This design was run with a modified .lib file in place of the original IHP SG13G2 PDK's. Gate delays, capacitances and power were changed (see the excerpt below), so these are not the results of the original IHP SG13G2. The PDK's .lef, .gds and wire RC files are unchanged.

`src/rtl/switchbox_pkg.sv`:
```
// Shared types and helpers for the switch-box configuration loader.
package switchbox_pkg;

  localparam int CONFIG_W_DEF = 60;
  localparam int SIDE_W       = 5;

  typedef enum logic [2:0] {
    S_IDLE   = 3'd0,
    S_ADDR   = 3'd1,
    S_DATA   = 3'd2,
    S_PAR    = 3'd3,
    S_COMMIT = 3'd4,
    S_ERR    = 3'd5
  } state_t;

  // Lowest bit of box `box` inside the concatenated SRAM image bus.
  function automatic int slice_lo(input int box, input int width);
    return box * width;
  endfunction

endpackage

```
`src/rtl/switchbox_cfg_loader_shift_reg.sv`:
```
// LSB-first shadow register: bits enter at the top and settle so the first
// accepted bit ends up in q[0] once DATA_W bits have been shifted in.
module cfg_shift_reg
  import switchbox_pkg::*;
#(
  parameter int DATA_W = CONFIG_W_DEF
) (
  input  logic              clk,
  input  logic              reset,
  input  logic              clr,
  input  logic              load_en,
  input  logic              bit_in,
  output logic [DATA_W-1:0] q
);

  always_ff @(posedge clk) begin
    if (!reset || clr) begin
      q <= '0;
    end else if (load_en) begin
      q <= {bit_in, q[DATA_W-1:1]};
    end
  end

endmodule

```
`src/rtl/switchbox_cfg_loader.sv`:
```
// Framed bit-serial configuration loader for an array of switch boxes.
// Optional even-parity trailer bit is enabled by defining CFG_LOADER_PARITY_EN.
module switchbox_cfg_loader
  import switchbox_pkg::*;
#(
  parameter int CONFIG_W = CONFIG_W_DEF,
  parameter int N_BOX    = 4,
  parameter int ADDR_W   = 2
) (
  input  logic                      clk,
  input  logic                      reset,
  input  logic                      cfg_start,
  input  logic                      cfg_bit,
  input  logic                      cfg_valid,
  output logic                      cfg_ready,
  output logic                      cfg_busy,
  output logic                      cfg_done,
  output logic                      cfg_err,
  output logic [CONFIG_W*N_BOX-1:0] inp_sram,
  output logic [N_BOX-1:0]          box_en
);

  localparam int CNT_W = $clog2(CONFIG_W + 1);
  localparam logic [CNT_W-1:0] LAST_ADDR = CNT_W'(ADDR_W - 1);
  localparam logic [CNT_W-1:0] LAST_DATA = CNT_W'(CONFIG_W - 1);

  state_t              state;
  logic [CNT_W-1:0]    bit_cnt;
  logic [ADDR_W-1:0]   addr_q;
  logic [CONFIG_W-1:0] shadow;
  logic                bit_acc;
  logic                restart;
  logic                addr_ok;
`ifdef CFG_LOADER_PARITY_EN
  logic                par_acc;
`endif

  assign bit_acc = cfg_valid && cfg_ready;
  // A start pulse during COMMIT is ignored so the commit always completes.
  assign restart = cfg_start && (state != S_COMMIT);
  assign addr_ok = ({1'b0, addr_q} < (ADDR_W + 1)'(N_BOX));

  cfg_shift_reg #(
    .DATA_W(CONFIG_W)
  ) u_shadow (
    .clk    (clk),
    .reset  (reset),
    .clr    (restart),
    .load_en(bit_acc && (state == S_DATA)),
    .bit_in (cfg_bit),
    .q      (shadow)
  );

  // Outputs are registered together with the state they describe.
  task automatic enter(input state_t s);
    state     <= s;
    cfg_ready <= (s == S_ADDR) || (s == S_DATA) || (s == S_PAR);
    cfg_busy  <= (s == S_ADDR) || (s == S_DATA) || (s == S_PAR) || (s == S_COMMIT);
  endtask

  always_ff @(posedge clk) begin
    if (!reset) begin
      state     <= S_IDLE;
      cfg_ready <= 1'b0;
      cfg_busy  <= 1'b0;
      cfg_done  <= 1'b0;
      cfg_err   <= 1'b0;
      bit_cnt   <= '0;
      addr_q    <= '0;
      inp_sram  <= '0;
      box_en    <= '0;
`ifdef CFG_LOADER_PARITY_EN
      par_acc   <= 1'b0;
`endif
    end else begin
      cfg_done <= 1'b0;
      if (restart) begin
        enter(S_ADDR);
        cfg_err <= 1'b0;
        bit_cnt <= '0;
        addr_q  <= '0;
`ifdef CFG_LOADER_PARITY_EN
        par_acc <= 1'b0;
`endif
      end else begin
        case (state)
          S_ADDR: if (bit_acc) begin
            addr_q <= (addr_q >> 1) | (ADDR_W'(cfg_bit) << (ADDR_W - 1));
`ifdef CFG_LOADER_PARITY_EN
            par_acc <= par_acc ^ cfg_bit;
`endif
            if (bit_cnt == LAST_ADDR) begin
              enter(S_DATA);
              bit_cnt <= '0;
            end else begin
              bit_cnt <= bit_cnt + 1'b1;
            end
          end
          S_DATA: if (bit_acc) begin
`ifdef CFG_LOADER_PARITY_EN
            par_acc <= par_acc ^ cfg_bit;
`endif
            if (bit_cnt == LAST_DATA) begin
              bit_cnt <= '0;
`ifdef CFG_LOADER_PARITY_EN
              enter(S_PAR);
`else
              enter(S_COMMIT);
              cfg_done <= addr_ok;
`endif
            end else begin
              bit_cnt <= bit_cnt + 1'b1;
            end
          end
`ifdef CFG_LOADER_PARITY_EN
          S_PAR: if (bit_acc) begin
            if (par_acc ^ cfg_bit) begin
              enter(S_ERR);
              cfg_err <= 1'b1;
            end else begin
              enter(S_COMMIT);
              cfg_done <= addr_ok;
            end
          end
`endif
          S_COMMIT: begin
            if (addr_ok) begin
              for (int k = 0; k < N_BOX; k++) begin
                if ({1'b0, addr_q} == (ADDR_W + 1)'(k)) begin
                  inp_sram[slice_lo(k, CONFIG_W) +: CONFIG_W] <= shadow;
                  box_en[k] <= 1'b1;
                end
              end
              enter(S_IDLE);
            end else begin
              cfg_err <= 1'b1;
              enter(S_ERR);
            end
          end
          default: ;
        endcase
      end
    end
  end

endmodule

```
`config.mk`:
```
export PLATFORM = ihp-sg13g2
export DESIGN_NAME = switchbox_cfg_loader
export DESIGN_NICKNAME = d
export VERILOG_FILES = /design/src/rtl/switchbox_pkg.sv /design/src/rtl/switchbox_cfg_loader_shift_reg.sv /design/src/rtl/switchbox_cfg_loader.sv
export SDC_FILE = /design/constraint.sdc
export NUM_CORES = 1
export LEC_CHECK = 0
export BUFFER_PORTS_ARGS = -buffer_cell sg13g2_buf_2
export CORE_ASPECT_RATIO = 1.2
export CORE_UTILIZATION = 56
export DETAILED_ROUTE_END_ITERATION = 10
export GPL_TIMING_DRIVEN = 0
export LIB_FILES = /design/modified/sg13g2_stdcell_typ_1p20V_25C.lib
export PLACE_DENSITY = 0.92
export SLEW_MARGIN = 5
export SYNTH_ARGS = -nofsm -noshare
export SYNTH_HDL_FRONTEND = slang
export SYNTH_SLANG_ARGS = --single-unit
```
`constraint.sdc`:
```
create_clock -name clk -period 1.9 [get_ports clk]
set_input_delay 0.19 -clock clk [delete_from_list [all_inputs] [get_ports clk]]
set_output_delay 0.19 -clock clk [all_outputs]
set_load 0.02 [all_outputs]
```
`ihp-sg13g2_excerpts/config.mk`:
```
# From ihp-sg13g2/config.mk (excerpt)
# The design's config.mk overrides what is set with ?=.
export DONT_USE_CELLS += \
sg13g2_lgcp_1 \
sg13g2_sighold \
sg13g2_slgcp_1 \
sg13g2_dfrbp_2
export MIN_ROUTING_LAYER    ?= Metal2
export MAX_ROUTING_LAYER    ?= Metal5
```
`ihp-sg13g2_excerpts/tech.lef`:
```
# From ihp-sg13g2/lef/sg13g2_tech.lef (excerpt)
LAYER Metal2
  TYPE ROUTING ;
  DIRECTION VERTICAL ;
  PITCH 0.48 ;
  WIDTH 0.20 ;
END Metal2
LAYER Metal3
  TYPE ROUTING ;
  DIRECTION HORIZONTAL ;
  PITCH 0.42 ;
  WIDTH 0.20 ;
END Metal3
LAYER Metal4
  TYPE ROUTING ;
  DIRECTION VERTICAL ;
  PITCH 0.48 ;
  WIDTH 0.20 ;
END Metal4
LAYER Metal5
  TYPE ROUTING ;
  DIRECTION HORIZONTAL ;
  PITCH 0.42 ;
  WIDTH 0.20 ;
END Metal5
# From ihp-sg13g2/lef/sg13g2_stdcell.lef (excerpt)
SITE CoreSite
  CLASS CORE ;
  SIZE 0.48 BY 3.78 ;
END CoreSite
```
`ihp-sg13g2_excerpts/setRC.tcl`:
```
# From ihp-sg13g2/setRC.tcl (excerpt)
# Resistance in kohm and capacitance in pF, per um of wire. Final timing uses extracted values instead.
set_layer_rc -layer Metal2 -resistance 2.53519E-03 -capacitance 1.69121E-04
set_layer_rc -layer Metal3 -resistance 1.54329E-03 -capacitance 1.82832E-04
set_layer_rc -layer Metal4 -resistance 6.31424E-04 -capacitance 1.66454E-04
set_layer_rc -layer Metal5 -resistance 6.84051E-04 -capacitance 8.57431E-05
set_wire_rc -signal -resistance 2.07259E-03 -capacitance 1.73072E-04
set_wire_rc -clock -resistance 2.48603E-03 -capacitance 1.44812E-04
```
`ihp-sg13g2_excerpts/modified/cells.lib`:
```
/* modified .lib: these are not the original PDK's values */
/* An excerpt, not the whole library; the values are the modified ones that the flow read. It holds,
   for a selection of cell families, the type with the most instances after synthesis of run 1. Some
   cells of the worst setup path after layout of run 1 are included. Some of that path's arcs have
   their delay table, with only the index points near the path's slews and loads. The other tables
   are samples, cut to their first index points. Everything else is left out. */
/* /design/modified/sg13g2_stdcell_typ_1p20V_25C.lib (modified) */
library (sg13g2_stdcell_typ_1p20V_25C) {
  delay_model : table_lookup;
  capacitive_load_unit (1,pf);
  leakage_power_unit : "1pW";
  time_unit : "1ns";
  voltage_unit : "1V";
  nom_voltage : 1.2;
  power_lut_template (POWER_7x7ds1) {
    variable_1 : input_transition_time;
    variable_2 : total_output_net_capacitance;
  }
  lu_table_template (TIMING_DELAY_7x7ds1) {
    variable_1 : input_net_transition;
    variable_2 : total_output_net_capacitance;
  }
  power_lut_template (passive_POWER_7x1ds1) {
    variable_1 : input_transition_time;
  }
  cell (sg13g2_a21oi_1) {
    area : 9.072;
    cell_leakage_power : 70.9757;
    pin (Y) {
      direction : "output";
      function : "!((A1*A2)+B1)";
      internal_power () {
        related_pin : "B1";
        rise_power (POWER_7x7ds1) {
          index_1 ("0.0186, 0.0966, 0.174");
          index_2 ("0.001, 0.0234, 0.039");
          values ( \
            "0.0029985, 0.00359676, 0.00354158", \
            "0.00291902, 0.00326401, 0.00332823", \
            "0.00312493, 0.00316166, 0.00324122" \
          );
        }
      }
    }
    pin (A1) {
      direction : "input";
      capacitance : 0.00379754;
    }
    pin (A2) {
      direction : "input";
      capacitance : 0.00384236;
    }
    pin (B1) {
      direction : "input";
      capacitance : 0.00362665;
    }
  }
  cell (sg13g2_a21oi_2) {
    area : 14.5152;
    pin (Y) {
      direction : "output";
      function : "!((A1*A2)+B1)";
      timing () {
        related_pin : "A1";
        timing_sense : negative_unate;
        timing_type : combinational;
        cell_rise (TIMING_DELAY_7x7ds1) {
          index_1 ("0.174, 0.3294, 0.6408");
          index_2 ("0.001, 0.0468");
          values ( \
            "0.0986947, 0.292766", \
            "0.117082, 0.351416", \
            "0.135791, 0.444919" \
          );
        }
      }
    }
    pin (A1) {
      direction : "input";
      capacitance : 0.00732443;
    }
    pin (A2) {
      direction : "input";
      capacitance : 0.00766115;
    }
    pin (B1) {
      direction : "input";
      capacitance : 0.00710654;
    }
  }
  cell (sg13g2_and2_1) {
    area : 9.072;
    cell_leakage_power : 55.044;
    pin (X) {
      direction : "output";
      function : "(A*B)";
      timing () {
        related_pin : "A";
        timing_sense : positive_unate;
        timing_type : combinational;
        cell_rise (TIMING_DELAY_7x7ds1) {
          index_1 ("0.0186, 0.0966, 0.174");
          index_2 ("0.001, 0.0234, 0.039");
          values ( \
            "0.0696124, 0.141836, 0.187724", \
            "0.103412, 0.176657, 0.222466", \
            "0.125592, 0.199705, 0.24575" \
          );
        }
      }
    }
    pin (A) {
      direction : "input";
      capacitance : 0.00259341;
    }
    pin (B) {
      direction : "input";
      capacitance : 0.00258684;
    }
  }
  cell (sg13g2_buf_1) {
    area : 7.2576;
    cell_leakage_power : 44.1268;
    pin (X) {
      direction : "output";
      function : "A";
    }
    pin (A) {
      direction : "input";
      capacitance : 0.00212759;
    }
  }
  cell (sg13g2_buf_8) {
    area : 23.5872;
    pin (X) {
      direction : "output";
      function : "A";
      timing () {
        related_pin : "A";
        timing_sense : positive_unate;
        timing_type : combinational;
        cell_rise (TIMING_DELAY_7x7ds1) {
          index_1 ("0.0186, 0.0966");
          index_2 ("0.001, 0.1872, 0.312");
          values ( \
            "0.0703967, 0.162176, 0.217448", \
            "0.118035, 0.211296, 0.26638" \
          );
        }
        cell_fall (TIMING_DELAY_7x7ds1) {
          index_1 ("0.0966, 0.174");
          index_2 ("0.001, 0.1872");
          values ( \
            "0.126249, 0.210358", \
            "0.157421, 0.244256" \
          );
        }
      }
    }
    pin (A) {
      direction : "input";
      capacitance : 0.00805183;
    }
  }
  cell (sg13g2_dfrbpq_1) {
    area : 48.9888;
    cell_leakage_power : 245.048;
    pin (Q) {
      direction : "output";
      function : "IQ";
    }
    pin (CLK) {
      direction : "input";
      capacitance : 0.00265889;
      internal_power () {
        rise_power (passive_POWER_7x1ds1) {
          index_1 ("0.0186, 0.0966, 0.174");
          values ( \
            "0.0196633, 0.0189757, 0.0190227" \
          );
        }
      }
    }
    pin (D) {
      direction : "input";
      capacitance : 0.00136284;
    }
    pin (RESET_B) {
      direction : "input";
      capacitance : 0.00488319;
    }
    ff (IQ,IQN) {
      clear : "RESET_B'";
      clocked_on : "CLK";
      next_state : "D";
    }
  }
  cell (sg13g2_dfrbpq_2) {
    area : 50.8032;
    pin (Q) {
      direction : "output";
      function : "IQ";
      timing () {
        related_pin : "CLK";
        timing_sense : non_unate;
        timing_type : rising_edge;
        cell_fall (TIMING_DELAY_7x7ds1) {
          index_1 ("0.0186, 0.0966, 0.174");
          index_2 ("0.001, 0.0468");
          values ( \
            "0.23685, 0.32542", \
            "0.29021, 0.378677", \
            "0.326157, 0.414617" \
          );
        }
      }
    }
    pin (CLK) {
      direction : "input";
      capacitance : 0.0026679;
    }
    pin (D) {
      direction : "input";
      capacitance : 0.00136635;
    }
    pin (RESET_B) {
      direction : "input";
      capacitance : 0.00492549;
    }
    ff (IQ,IQN) {
      clear : "RESET_B'";
      clocked_on : "CLK";
      next_state : "D";
    }
  }
  cell (sg13g2_inv_1) {
    area : 5.4432;
    cell_leakage_power : 34.0217;
    pin (Y) {
      direction : "output";
      function : "!(A)";
      timing () {
        related_pin : "A";
        timing_sense : negative_unate;
        timing_type : combinational;
        cell_rise (TIMING_DELAY_7x7ds1) {
          index_1 ("0.0186, 0.0966");
          index_2 ("0.001, 0.0234, 0.039");
          values ( \
            "0.0396899, 0.163851, 0.247304", \
            "0.0768785, 0.245841, 0.33262" \
          );
        }
      }
    }
    pin (A) {
      direction : "input";
      capacitance : 0.00318287;
    }
  }
  cell (sg13g2_mux2_1) {
    area : 18.144;
    cell_leakage_power : 93.6088;
    pin (X) {
      direction : "output";
      function : "(!S*A0)+(S*A1)";
      timing () {
        related_pin : "A0";
        timing_sense : positive_unate;
        timing_type : combinational;
        cell_rise (TIMING_DELAY_7x7ds1) {
          index_1 ("0.0186, 0.0966, 0.174");
          index_2 ("0.001, 0.0234");
          values ( \
            "0.0832059, 0.157582", \
            "0.120608, 0.195335", \
            "0.14606, 0.221728" \
          );
        }
      }
    }
    pin (A0) {
      direction : "input";
      capacitance : 0.00266933;
    }
    pin (A1) {
      direction : "input";
      capacitance : 0.00276923;
    }
    pin (S) {
      direction : "input";
      capacitance : 0.0048483;
    }
  }
  cell (sg13g2_nand2_1) {
    area : 7.2576;
    cell_leakage_power : 38.1854;
    pin (Y) {
      direction : "output";
      function : "!(A*B)";
      internal_power () {
        related_pin : "B";
        rise_power (POWER_7x7ds1) {
          index_1 ("0.0186, 0.0966");
          index_2 ("0.001, 0.0234");
          values ( \
            "0.00372121, 0.00400267", \
            "0.00343019, 0.00374298" \
          );
        }
      }
    }
    pin (A) {
      direction : "input";
      capacitance : 0.0040403;
    }
    pin (B) {
      direction : "input";
      capacitance : 0.00416937;
    }
  }
  cell (sg13g2_nand2b_2) {
    area : 14.5152;
    pin (Y) {
      direction : "output";
      function : "!(!A_N*B)";
      timing () {
        related_pin : "A_N";
        timing_sense : positive_unate;
        timing_type : combinational;
        cell_fall (TIMING_DELAY_7x7ds1) {
          index_1 ("0.0186, 0.0966");
          index_2 ("0.001, 0.0468, 0.078");
          values ( \
            "0.14569, 0.325643, 0.441105", \
            "0.21173, 0.392072, 0.507682" \
          );
        }
      }
    }
    pin (A_N) {
      direction : "input";
      capacitance : 0.00307955;
    }
    pin (B) {
      direction : "input";
      capacitance : 0.00786192;
    }
  }
  cell (sg13g2_nor2_1) {
    area : 7.2576;
    cell_leakage_power : 32.3402;
    pin (Y) {
      direction : "output";
      function : "!(A+B)";
    }
    pin (A) {
      direction : "input";
      capacitance : 0.00334475;
    }
    pin (B) {
      direction : "input";
      capacitance : 0.00321097;
    }
  }
  cell (sg13g2_nor4_2) {
    area : 21.7728;
    pin (Y) {
      direction : "output";
      function : "!(A+B+C+D)";
      timing () {
        related_pin : "D";
        timing_sense : negative_unate;
        timing_type : combinational;
        cell_rise (TIMING_DELAY_7x7ds1) {
          index_1 ("0.0186, 0.0966");
          index_2 ("0.001, 0.0468, 0.078");
          values ( \
            "0.0977575, 0.533665, 0.823661", \
            "0.135863, 0.573884, 0.865001" \
          );
        }
      }
    }
    pin (A) {
      direction : "input";
      capacitance : 0.00633477;
    }
    pin (B) {
      direction : "input";
      capacitance : 0.00628888;
    }
    pin (C) {
      direction : "input";
      capacitance : 0.00623927;
    }
    pin (D) {
      direction : "input";
      capacitance : 0.00608737;
    }
  }
  cell (sg13g2_o21ai_1) {
    area : 9.072;
    cell_leakage_power : 86.1152;
    pin (Y) {
      direction : "output";
      function : "!((A1+A2)*B1)";
      timing () {
        related_pin : "A1";
        timing_sense : negative_unate;
        timing_type : combinational;
        cell_rise (TIMING_DELAY_7x7ds1) {
          index_1 ("0.0186, 0.0966, 0.174");
          index_2 ("0.001, 0.0234, 0.039");
          values ( \
            "0.0828835, 0.277297, 0.41042", \
            "0.118232, 0.31748, 0.450953", \
            "0.141216, 0.351869, 0.485831" \
          );
        }
      }
    }
    pin (A1) {
      direction : "input";
      capacitance : 0.00323669;
    }
    pin (A2) {
      direction : "input";
      capacitance : 0.00320698;
    }
    pin (B1) {
      direction : "input";
      capacitance : 0.00308124;
    }
  }
  cell (sg13g2_or4_1) {
    area : 14.5152;
    cell_leakage_power : 54.608;
    pin (X) {
      direction : "output";
      function : "(A+B+C+D)";
      timing () {
        related_pin : "A";
        timing_sense : positive_unate;
        timing_type : combinational;
        cell_rise (TIMING_DELAY_7x7ds1) {
          index_1 ("0.0186, 0.0966");
          index_2 ("0.001, 0.0234");
          values ( \
            "0.113484, 0.230481", \
            "0.185858, 0.302598" \
          );
        }
      }
    }
    pin (A) {
      direction : "input";
      capacitance : 0.00318306;
    }
    pin (B) {
      direction : "input";
      capacitance : 0.00307149;
    }
    pin (C) {
      direction : "input";
      capacitance : 0.0030312;
    }
    pin (D) {
      direction : "input";
      capacitance : 0.00293022;
    }
  }
  cell (sg13g2_tiehi) {
    area : 7.2576;
    cell_leakage_power : 44.7109;
    pin (L_HI) {
      direction : "output";
      function : "1";
    }
  }
  cell (sg13g2_xnor2_1) {
    area : 14.5152;
    cell_leakage_power : 134.389;
    pin (Y) {
      direction : "output";
      function : "!(A^B)";
      timing () {
        related_pin : "A";
        timing_sense : non_unate;
        timing_type : combinational;
        cell_rise (TIMING_DELAY_7x7ds1) {
          index_1 ("0.0186, 0.0966, 0.174");
          index_2 ("0.001, 0.0234");
          values ( \
            "0.0859458, 0.294536", \
            "0.129462, 0.345361", \
            "0.156495, 0.38926" \
          );
        }
      }
    }
    pin (A) {
      direction : "input";
      capacitance : 0.00719589;
    }
    pin (B) {
      direction : "input";
      capacitance : 0.00651304;
    }
  }
}
```
# results with the modified .lib
* The excerpt's cells in the synthesized netlist of run 1 *
instances and area
  cell                           number  area of all instances (µm²)
  dfrbpq_1                       318     15578.4
  nand2_1                        303     2199.1
  a21oi_1                        247     2240.8
  buf_1                          125     907.2
  mux2_1                         61      1106.8
  and2_1                         60      544.3
  nor2_1                         11      79.8
  inv_1                          11      59.9
  buf_8                          9       212.3
  o21ai_1                        8       72.6
  xnor2_1                        6       87.1
  or4_1                          4       58.1
  nor4_2                         3       65.3
  tiehi                          1       7.3
  types not in the excerpt (12)  239     2264.4
  all cells                      1406    25483.2

* Worst setup path after layout of run 1, arc by arc *
Loads are pin plus wire capacitance. Wire resistance can move a delay away from a plain table lookup.

launch
  kind = reg-to-reg
  clock arrival at the launching flip-flop = 0.4017 ns

arc by arc
  cell      pins    transitions  wire delay to the input (ns)  input transition (ns)  load (pF)  cell delay (ns)  arrival at the output (ns)
  dfrbpq_2  CLK->Q  rise->fall   0.0000                        0.0361                 0.0114     0.2689           0.6705
  nand2b_2  A_N->Y  fall->fall   0.0002                        0.0440                 0.0176     0.2322           0.9029
  buf_8     A->X    fall->fall   0.0004                        0.1269                 0.0470     0.1589           1.0622
  nor4_2    D->Y    fall->rise   0.0010                        0.0447                 0.0150     0.2437           1.3070
  buf_2     A->X    rise->rise   0.0002                        0.2925                 0.0281     0.2381           1.5453
  buf_8     A->X    rise->rise   0.0013                        0.0927                 0.0400     0.1349           1.6815
  buf_16    A->X    rise->rise   0.0008                        0.0442                 0.1971     0.1327           1.8149
  buf_16    A->X    rise->rise   0.0012                        0.0781                 0.0478     0.1182           1.9343
  buf_16    A->X    rise->rise   0.0012                        0.0352                 0.0979     0.1044           2.0399
  nand2_2   B->Y    rise->fall   0.0014                        0.0470                 0.0196     0.1462           2.1876
  a21oi_2   A1->Y   fall->rise   0.0006                        0.2094                 0.0126     0.1543           2.3424

end of the path
  data arrival time = 2.3427 ns
  required time = 2.0872 ns
  slack = -0.2555 ns

# results with the modified .lib
==> results of run 1 <==
## power breakdown
part | total, mW | switching [mW] | internal (mW)
combinational | 0.371 | 0.246 | 0.124
clock | 7.02 | 1.97 | 5.05
sequential | 16.1 | 0.00315 | 16.1
## repair_timing
action / CTS / global route
setup buffers: 53 / 49
pin swaps: 110 / 139
resized for setup: 473 / 264
hold buffers: 0 / 0
cloned: 0 / 0
setup endpoints to repair: 305 / 314
## flip-flops by register name, indices dropped and copies added (netlist names)
| register | flops |
|---|---|
| addr_q | 2 |
| u_shadow.q | 60 |
| cfg_busy | 1 |
| cfg_done | 1 |
| bit_cnt | 6 |
| box_en | 4 |
| inp_sram | 240 |
| cfg_ready | 1 |
| state | 3 |
## layout make-up
| type | instances | area (sq um) |
|---|---|---|
| inverter | 11 | 68.9 |
| clock buffer | 49 | 2030 |
| tie | 319 | 2320 |
| fill | 1154 | 6010 |
| clock inverter | 1 | 7.26 |
| sequential | 318 | 15600 |
| buffer | 150 | 2360 |
| multi-input combinational | 909 | 9660 |
| timing repair buffer | 433 | 6790 |
## metal layers
metal   track usage [%]  wire length [um]  up-vias  share of wire (%)
Metal2             42.2             42900     6748                 54
Metal3             19.4             28400     1011                 35
Metal5                0                58        -              0.072
Metal4             1.81              8760       18                 11
Metal1                -                 -     6039                  -
## critical path, delay by kind of cell (launching register included)
| kind | cells | cell delay [ns] |
|---|---|---|
| AO/OA/AOI/OAI | 1 | 0.15 |
| buffers and inverters | 6 | 0.88 |
| flip-flops | 1 | 0.27 |
| AND/OR/NAND/NOR | 3 | 0.62 |
## stage by stage
| stage | setup TNS [ns] | utilization (%) | power (mW) |
|---|---|---|---|
| finish | -30.54 | 86.6 | 23.5 |
| global route | -52.32 | 86.6 | 23.7 |
| CTS | -27.02 | 82.7 | 23.3 |
| detailed placement | -213.18 | 68.5 | 16.5 |
| global placement | -63.85 | 67.0 | 16.5 |
| floorplan | 0 | - | 16.4 |
## cell families after synthesis
group                     synth area share [%]
DFF                                       61.1
other                                   0.0570
buffers and inverters                     6.07
muxes                                     4.34
xor gates and xnor gates                 0.342
and+or+nand+nor                           18.9
AOI/OAI and AO/OA                         9.13
## worst paths after layout
path,from,to,slack (ns)
setup reg to reg,state[1]$_SDFFE_PP0P_,inp_sram[119]$_SDFFE_PN0P_,-0.26
setup / recovery,state[1]$_SDFFE_PP0P_,inp_sram[119]$_SDFFE_PN0P_,-0.26
hold reg to reg,inp_sram[4]$_SDFFE_PN0P_,inp_sram[4]$_SDFFE_PN0P_,0.47
hold / removal,cfg_bit,u_shadow.q[59]$_SDFFE_PP0P_,0.11
## Yosys cell counts, drive strengths merged, types with 2 or more instances
master and count:
nor2 11, inv 11, xnor2 6, buf 166, nor3 7, nand4 2
nand3 3, nor4 7, mux2 61, dfrbpq 318, nand2 304, o21ai 8
or4 4, and2 60, nand2b 185, or2 2, a21oi 247
==> impl_metrics.yaml, run 1 <==
power_and_ir_drop:
  p_per_area_mw_per_mm2: 605
  p_leak_nw: 453
  irDropWorstVdd_mv: 16.8
logic_synthesis:
  synth_top_area_share_pct: 61.1
  synth_area_leader_cell: "dfrbpq_1"
  yosysSeqAreaShare_pct: 61.1
  yosysWarnings: 1
  synthFlopType: "dfrbpq_1"
  avgSynthCellArea_sq_um: 18.1
  ys_types: 26
  synthTopCellsByArea: "dfrbpq_1 (61%), a21oi_1 (8.8%), nand2_1 (8.6%), nand2b_1 (6.6%), mux2_1 (4.3%)"
  synth_area_sq_mm: 0.0255
  ys_seq_elements: 318
  syn_inst: 1406
setup_path:
  cp-start-kind: "flip-flop"
  critPathRequiredTime_ns: 2.09
  crit_path_max_incr_delay_ns: 0.27
  worstPathArrival_ns: 2.34
  path_common_cell: "buf_16"
  end_kind: "flip-flop"
  crit_chain: "nand2b_2, buf_8, nor4_2, buf_2, buf_8, buf_16, buf_16, buf_16, nand2_2, a21oi_2"
  slowest_stage: "dfrbpq_2"
  crit_type: "reg2reg"
  worstPathMaxFanout: 8
  r2r_cells: 10
clocking:
  clock_latency_ns: 0.41
  root_buffer: "buf_8"
  clk_path_buf_depth: 3
  cts_htree_levels: 3
  cts_buffers: 49
  clk_pin_slew_ns: 0.04
  cts_tree: "built"
  cts.sinks: 318
floorplan:
  io-pin-count: 253
  initial_utilization_pct: 56.9
  coreArea_sq_mm: 0.0448
  die-area_sq_mm: 0.0617
  die_h_um: 269
  rows: 61
  dieWidth_um: 230
  n_tap_cell: 0
drt:
  drt_iter0_markers: 1297
  firstDrtPassIters: 5
  vias_per_cell: 6.31
  drt_drc_violations_left: 0
  wl_per_cell_um: 36.6
  ant_nets: 0
  wirelength_um: 80100
  vias: 13800
sta:
  setup_viol_count_final: 264
  worst_pin_slew_ns: 0.501
  setup_slack_ns: -0.255
  hold_viol_final: 0
  period_minus_slack_ns: 2.16
  clock-skew-final_ns: 0.0145
  whs_ns: 0.110
  slew_headroom_pct: 80.0
  fmax_ghz: 0.464
  fin_crit_sh_pct: 113
  final_max_slew_viol_count: 0
  drv_fanout: 0
  rsz0062_at_grt: "true"
placed_design:
  portBuffers: 249
  dp_cells: 2064
  gp_congestion: 0.518
  dp_hpwl_um: 45500
  place_area_sq_mm: 0.0307
  pre_cts_slack_ns: -1.42
layout:
  drive_above_1_share_pct: 35.9
  finish.instance_area_sq_mm: 0.0388
  layout_commonest_cell: "tiehi"
  antennaDiodeCount: 0
  instances_no_fill: 2190
  layout_common_cells: "tiehi (318), dfrbpq_1 (314), buf_2 (275), nand2_2 (183), nand2b_1 (173)"
  final_nets: 2196
  syn2layout_area_growth_pct: 52.3
grt:
  grt_pass1_vias: 12900
  grtUsageTotal_pct: 15.3
  antenna_found_initial: 0
  grt_remaining_overflow: 0
  grt_max_degree: 9
  grt_pass1_wl_um: 107000
flow_run:
  max-cap-violations: 0
hold_path:
  hp-class: "in2reg"
  whs_path_depth: 3
status:
  violations: "setup timing"
  status: "finished, violations left"
Power figures use the tool's default switching activity.
==> inputs of run 2 (changes only) <==
- CORE_UTILIZATION: 56 -> 60
- CTS_BUF_LIST: not set -> sg13g2_buf_16
- PLACE_DENSITY: 0.92 -> 0.95
- clock period: 1.9 -> 2.6 ns (I/O delays scaled with it)
# results with the modified .lib
==> impl_metrics.yaml, run 2 (same netlist as run 1, synthesis figures left out) <==
status:
  status: "complete, no violations"
sta:
  rsz0062_at_grt: "false"
  fin_crit_sh_pct: 94.9
  final_max_slew_viol_count: 0
  period_minus_slack_ns: 2.47
  worst_pin_slew_ns: 0.437
  fmax_ghz: 0.405
  setup_viol_count_final: 0
  whs_ns: 0.216
  finalSetupTns_ns: 0
  slew_headroom_pct: 82.6
  hold_viol_final: 0
  drv_fanout: 0
  clock-skew-final_ns: 0.00862
grt:
  grt_max_degree: 9
  grt_pass1_wl_um: 92700
  grt_remaining_overflow: 0
  grt_pass1_vias: 12100
  antenna_found_initial: 0
  grtUsageTotal_pct: 13.9
drt:
  ant_nets: 0
  drt_iter0_markers: 1031
  drt_drc_violations_left: 0
  wirelength_um: 62400
  wl_per_cell_um: 29.4
  route.metal4.wl_um: 4830
  firstDrtPassIters: 5
  vias_per_cell: 5.81
  wl_metal2_um: 33700
  route.metal3.wl_um: 23900
  vias: 12300
clocking:
  ctsHoldBuffers: 0
  clock_latency_ns: 0.34
  cts.sinks: 318
  root_buffer: "buf_16"
  clk_path_buf_depth: 3
  clk_pin_slew_ns: 0.03
  cts_htree_levels: 3
  cts_buffers: 49
  cts_tree: "built"
flow_run:
  max-cap-violations: 0
hold_path:
  hp-start: "cfg_bit"
  hp-class: "in2reg"
  whs_path_depth: 3
  min_to: "u_shadow.q[59]$_SDFFE_PP0P_"
floorplan:
  die_h_um: 261
  rows: 59
  die-area_sq_mm: 0.0582
  n_tap_cell: 0
  initial_utilization_pct: 60.9
  coreArea_sq_mm: 0.0419
  io-pin-count: 253
  dieWidth_um: 223
power_and_ir_drop:
  switching_share_pct: 8.75
  p_leak_nw: 495
  internal-power_mw: 15.9
  irDropWorstVdd_mv: 11.2
  p_per_area_mw_per_mm2: 527
  p_switching_mw: 1.52
  pwr-share-clk_pct: 31.3
  power_mw: 17.4
  p_comb_share_pct: 1.0
  power_frac_seq_pct: 67.6
layout:
  top_register: "inp_sram"
  syn2layout_area_growth_pct: 29.8
  antennaDiodeCount: 0
  final_util_pct: 79.0
  reg.largest.list: "inp_sram (240), u_shadow.q (60), bit_cnt (6)"
  final_nets: 2128
  largest_reg_flops: 240
  layout_common_cells: "dfrbpq_1 (318), tiehi (318), nand2_1 (301), buf_2 (288), a21oi_1 (247)"
  drive_above_1_share_pct: 17.4
placed_design:
  portBuffers: 249
  dp_hpwl_um: 45600
  gp_congestion: 0.530
setup_path:
  r2r-start: "state[1]$_SDFFE_PP0P_"
  ff2ff_setup_slack_ns: 0.13
  worstPathMaxFanout: 8
  crit_type: "reg2reg"
  worstPathArrival_ns: 2.60
  regToRegEndpoint: "inp_sram[117]$_SDFFE_PN0P_"
  end_kind: "flip-flop"
  critPathRequiredTime_ns: 2.73
  cp-start-kind: "flip-flop"
  r2r_cells: 10
## run 2: cell count changes in the layout (fill, tap and decap cells not counted), sizes merged
cell,change
buf,-68
## run 2: stage by stage
| stage | cell area, sq um | worst slack [ns] | std cells |
|---|---|---|---|
| finish | 33100 | 0.133 | 2122 |
| global route | 33100 | 0.0169 | 2122 |
| CTS | 33000 | 0.0230 | 2120 |
| detailed placement | 30700 | -0.669 | 2065 |
| global placement | 30000 | 0.275 | 1972 |
| floorplan | 27800 | 0.885 | 1723 |
## run 2: layer usage
layer   part of all wire, %  up-vias  track usage [%]
Metal1                    -     5893                -
Metal2                   54     5818             37.3
Metal3                   38      613             18.5
Metal4                  7.7        0             1.40
Metal5                    0        -                0
## run 2: final cells by class
class	count	area, sq um
inverter	11	59.9
tie	319	2320
fill	1491	8780
clock buffer	49	2220
clock inverter	1	7.26
multi-input combinational	909	8350
timing repair buffer	349	3050
buffer	166	1490
sequential	318	15600
## run 2: what timing repair did
action,4_1_cts,5_1_grt
pin swaps,3,2
setup buffers,5,2
setup endpoints to repair,160,105
resized for setup,10,19
## run 2: power groups by stage
stage	clock network, mW	registers (mW)	logic, mW
floorplan	0	11.9	0.104
global placement	0	11.9	0.136
detailed placement	0	11.9	0.157
CTS	5.46	11.8	0.159
global route	5.63	11.8	0.198
finish	5.46	11.8	0.177
## run 2: worst max path at each step
stage               cells past startpoint  slack (ns)                         end                   start
global placement                        8        0.27  inp_sram[119]$_SDFFE_PN0P_   state[1]$_SDFFE_PP0P_
global route                           10        0.02  inp_sram[117]$_SDFFE_PN0P_   state[1]$_SDFFE_PP0P_
detailed placement                      9       -0.67  inp_sram[117]$_SDFFE_PN0P_   state[0]$_SDFFE_PN0P_
finish                                 10        0.13  inp_sram[117]$_SDFFE_PN0P_   state[1]$_SDFFE_PP0P_
CTS                                    11        0.02  inp_sram[109]$_SDFFE_PN0P_   state[1]$_SDFFE_PP0P_
floorplan                               6        0.89     bit_cnt[3]$_SDFFE_PP0P_  cfg_ready$_SDFFE_PN0P_
## run 2: worst max-delay path: stages (launching register included)
cell      delay (ns)
dfrbpq_1        0.24
buf_4           0.12
nand2b_1        0.18
buf_4           0.17
nor4_2          0.21
buf_2           0.20
buf_1           0.23
buf_1           0.20
buf_1           0.31
nand2b_1        0.27
a21oi_1         0.13
==> inputs of run 3 (changes only) <==
- clock period: 2.6 -> 3.1 ns (I/O delays scaled with it)
# results with the modified .lib
==> impl_metrics.yaml, run 3 (same netlist as run 1, synthesis figures left out) <==
power_and_ir_drop:
  switching_share_pct: 8.76
  internal-power_mw: 13.3
  p_comb_share_pct: 1.0
  power_frac_seq_pct: 67.6
  p_per_area_mw_per_mm2: 443
  irDropWorstVdd_mv: 9.49
  pwr-share-clk_pct: 31.4
  p_leak_nw: 497
  p_switching_mw: 1.28
grt:
  grt_max_degree: 9
  grt_pass1_wl_um: 92400
  grtUsageTotal_pct: 13.8
  grt_remaining_overflow: 0
  antenna_found_initial: 0
  grt_pass1_vias: 12100
sta:
  setup_slack_ns: 0.196
  final_max_slew_viol_count: 0
  drv_fanout: 0
  worst_pin_slew_ns: 0.445
  whs_ns: 0.266
  hold_viol_final: 0
  setup_viol_count_final: 0
  period_minus_slack_ns: 2.90
  fin_crit_sh_pct: 93.7
  slew_headroom_pct: 82.2
  rsz0062_at_grt: "false"
  clock-skew-final_ns: 0.00798
  fmax_ghz: 0.344
floorplan:
  initial_utilization_pct: 60.9
  die-area_sq_mm: 0.0582
  n_tap_cell: 0
  coreArea_sq_mm: 0.0419
  io-pin-count: 253
  dieWidth_um: 223
  rows: 59
  die_h_um: 261
layout:
  finish.instance_area_sq_mm: 0.0330
  antennaDiodeCount: 0
  final_nets: 2125
  drive_above_1_share_pct: 16.4
  layout_common_cells: "dfrbpq_1 (318), tiehi (318), nand2_1 (303), buf_2 (271), a21oi_1 (247)"
  top_register: "inp_sram"
  reg.largest.list: "inp_sram (240), u_shadow.q (60), bit_cnt (6)"
  instances_no_fill: 2119
  syn2layout_area_growth_pct: 29.4
  n_fill_cell: 1501
  largest_reg_flops: 240
setup_path:
  ff2ff_setup_slack_ns: 0.20
  r2r_cells: 9
  crit_chain: "buf_1, buf_1, nor4_2, buf_2, buf_1, buf_4, buf_1, nand2_1, a21oi_1"
  path_delay_family: "buffers and inverters"
  regToRegEndpoint: "inp_sram[33]$_SDFFE_PN0P_"
  startpoint: "state[0]$_SDFFE_PN0P_"
  slowest_stage: "nor4_2"
  crit_buf_inv: 6
  critPathRequiredTime_ns: 3.23
  crit_end: "inp_sram[33]$_SDFFE_PN0P_"
  worstPathMaxFanout: 8
  crit_type: "reg2reg"
  worstPathArrival_ns: 3.03
  path_depth: 9
  path_common_cell: "buf_1"
  r2r-start: "state[0]$_SDFFE_PN0P_"
  cp-start-kind: "flip-flop"
  end_kind: "flip-flop"
  crit_path_max_incr_delay_ns: 0.50
placed_design:
  pre_cts_slack_ns: -0.169
  gp_congestion: 0.530
  dp_cells: 2065
  place_area_sq_mm: 0.0307
  dp_hpwl_um: 45600
  portBuffers: 249
clocking:
  root_buffer: "buf_16"
  ctsHoldBuffers: 0
  clk_pin_slew_ns: 0.03
  clk_path_buf_depth: 3
  cts.sinks: 318
  cts_tree: "built"
  cts_buffers: 49
  clock_latency_ns: 0.34
  cts_htree_levels: 3
drt:
  ant_nets: 0
  vias_per_cell: 5.79
  drt_iter0_markers: 952
  wl_per_cell_um: 29.2
  vias: 12300
  firstDrtPassIters: 5
  wirelength_um: 62000
  drt_drc_violations_left: 0
status:
  status: "complete, no violations"
flow_run:
  max-cap-violations: 0
hold_path:
  hp-class: "in2reg"
[run 3: worst register-to-register path, delay by kind of cell (launching register included)]
kind,cells,stage delay (ns)
flip-flops,1,0.29
buffers and inverters,6,1.52
AND/OR/NAND/NOR,2,0.75
AO/OA/AOI/OAI,1,0.13
[run 3: through the flow]
stage               setup TNS (ns)  power (mW)  util [%]
floorplan                        0        10.1         -
CTS                              0        14.6      78.8
global placement                 0        10.1      71.8
detailed placement           -2.11        10.1      73.4
finish                           0        14.6      78.8
global route                     0        14.8      78.8
[run 3: power groups by stage]
stage	sequential [mW]	combinational, mW	clock (mW)
6_report	9.88	0.148	4.58
5_1_grt	9.88	0.165	4.73
4_1_cts	9.88	0.133	4.58
3_5_place_dp	9.98	0.132	0
3_3_place_gp	9.98	0.114	0
2_1_floorplan	9.98	0.0868	0
[run 3: how the worst min path moves through the flow]
| stage | startpoint | end | cells after the start |
|---|---|---|---|
| after floorplan | state[2]$_SDFFE_PP0P_ | state[2]$_SDFFE_PP0P_ | 2 |
| after global placement | inp_sram[161]$_SDFFE_PN0P_ | inp_sram[161]$_SDFFE_PN0P_ | 2 |
| after detailed placement | box_en[3]$_SDFFE_PN0P_ | box_en[3]$_SDFFE_PN0P_ | 2 |
| after CTS | cfg_bit | u_shadow.q[59]$_SDFFE_PP0P_ | 3 |
| after global routing | cfg_bit | u_shadow.q[59]$_SDFFE_PP0P_ | 3 |
| final | cfg_bit | u_shadow.q[59]$_SDFFE_PP0P_ | 3 |
[run 3: area by class of cell]
cell class	count	area (sq um)	share of cell area [%]
Inverter	11	59.9	0.182
Timing Repair Buffer	346	2970	9.00
Clock buffer	49	2220	6.74
Buffer	166	1490	4.51
Multi-Input combinational cell	909	8340	25.3
Tie cell	319	2320	7.02
Clock inverter	1	7.26	0.0220
Sequential cell	318	15600	47.2
[run 3: timing repair]
item / in CTS / in global routing
pin swaps: 1 / 1
setup buffers: 2 / 2
gates resized for setup: 1 / 1
hold endpoints to repair: 0 / 0
setup endpoints to repair: 77 / 15
[run 3: layer usage]
metal	global-route usage, %	vias up	wire length, um
Metal1	-	5892	-
Metal2	37.2	5768	33600
Metal3	18.5	610	23600
Metal4	1.34	2	4780
Metal5	0	-	0
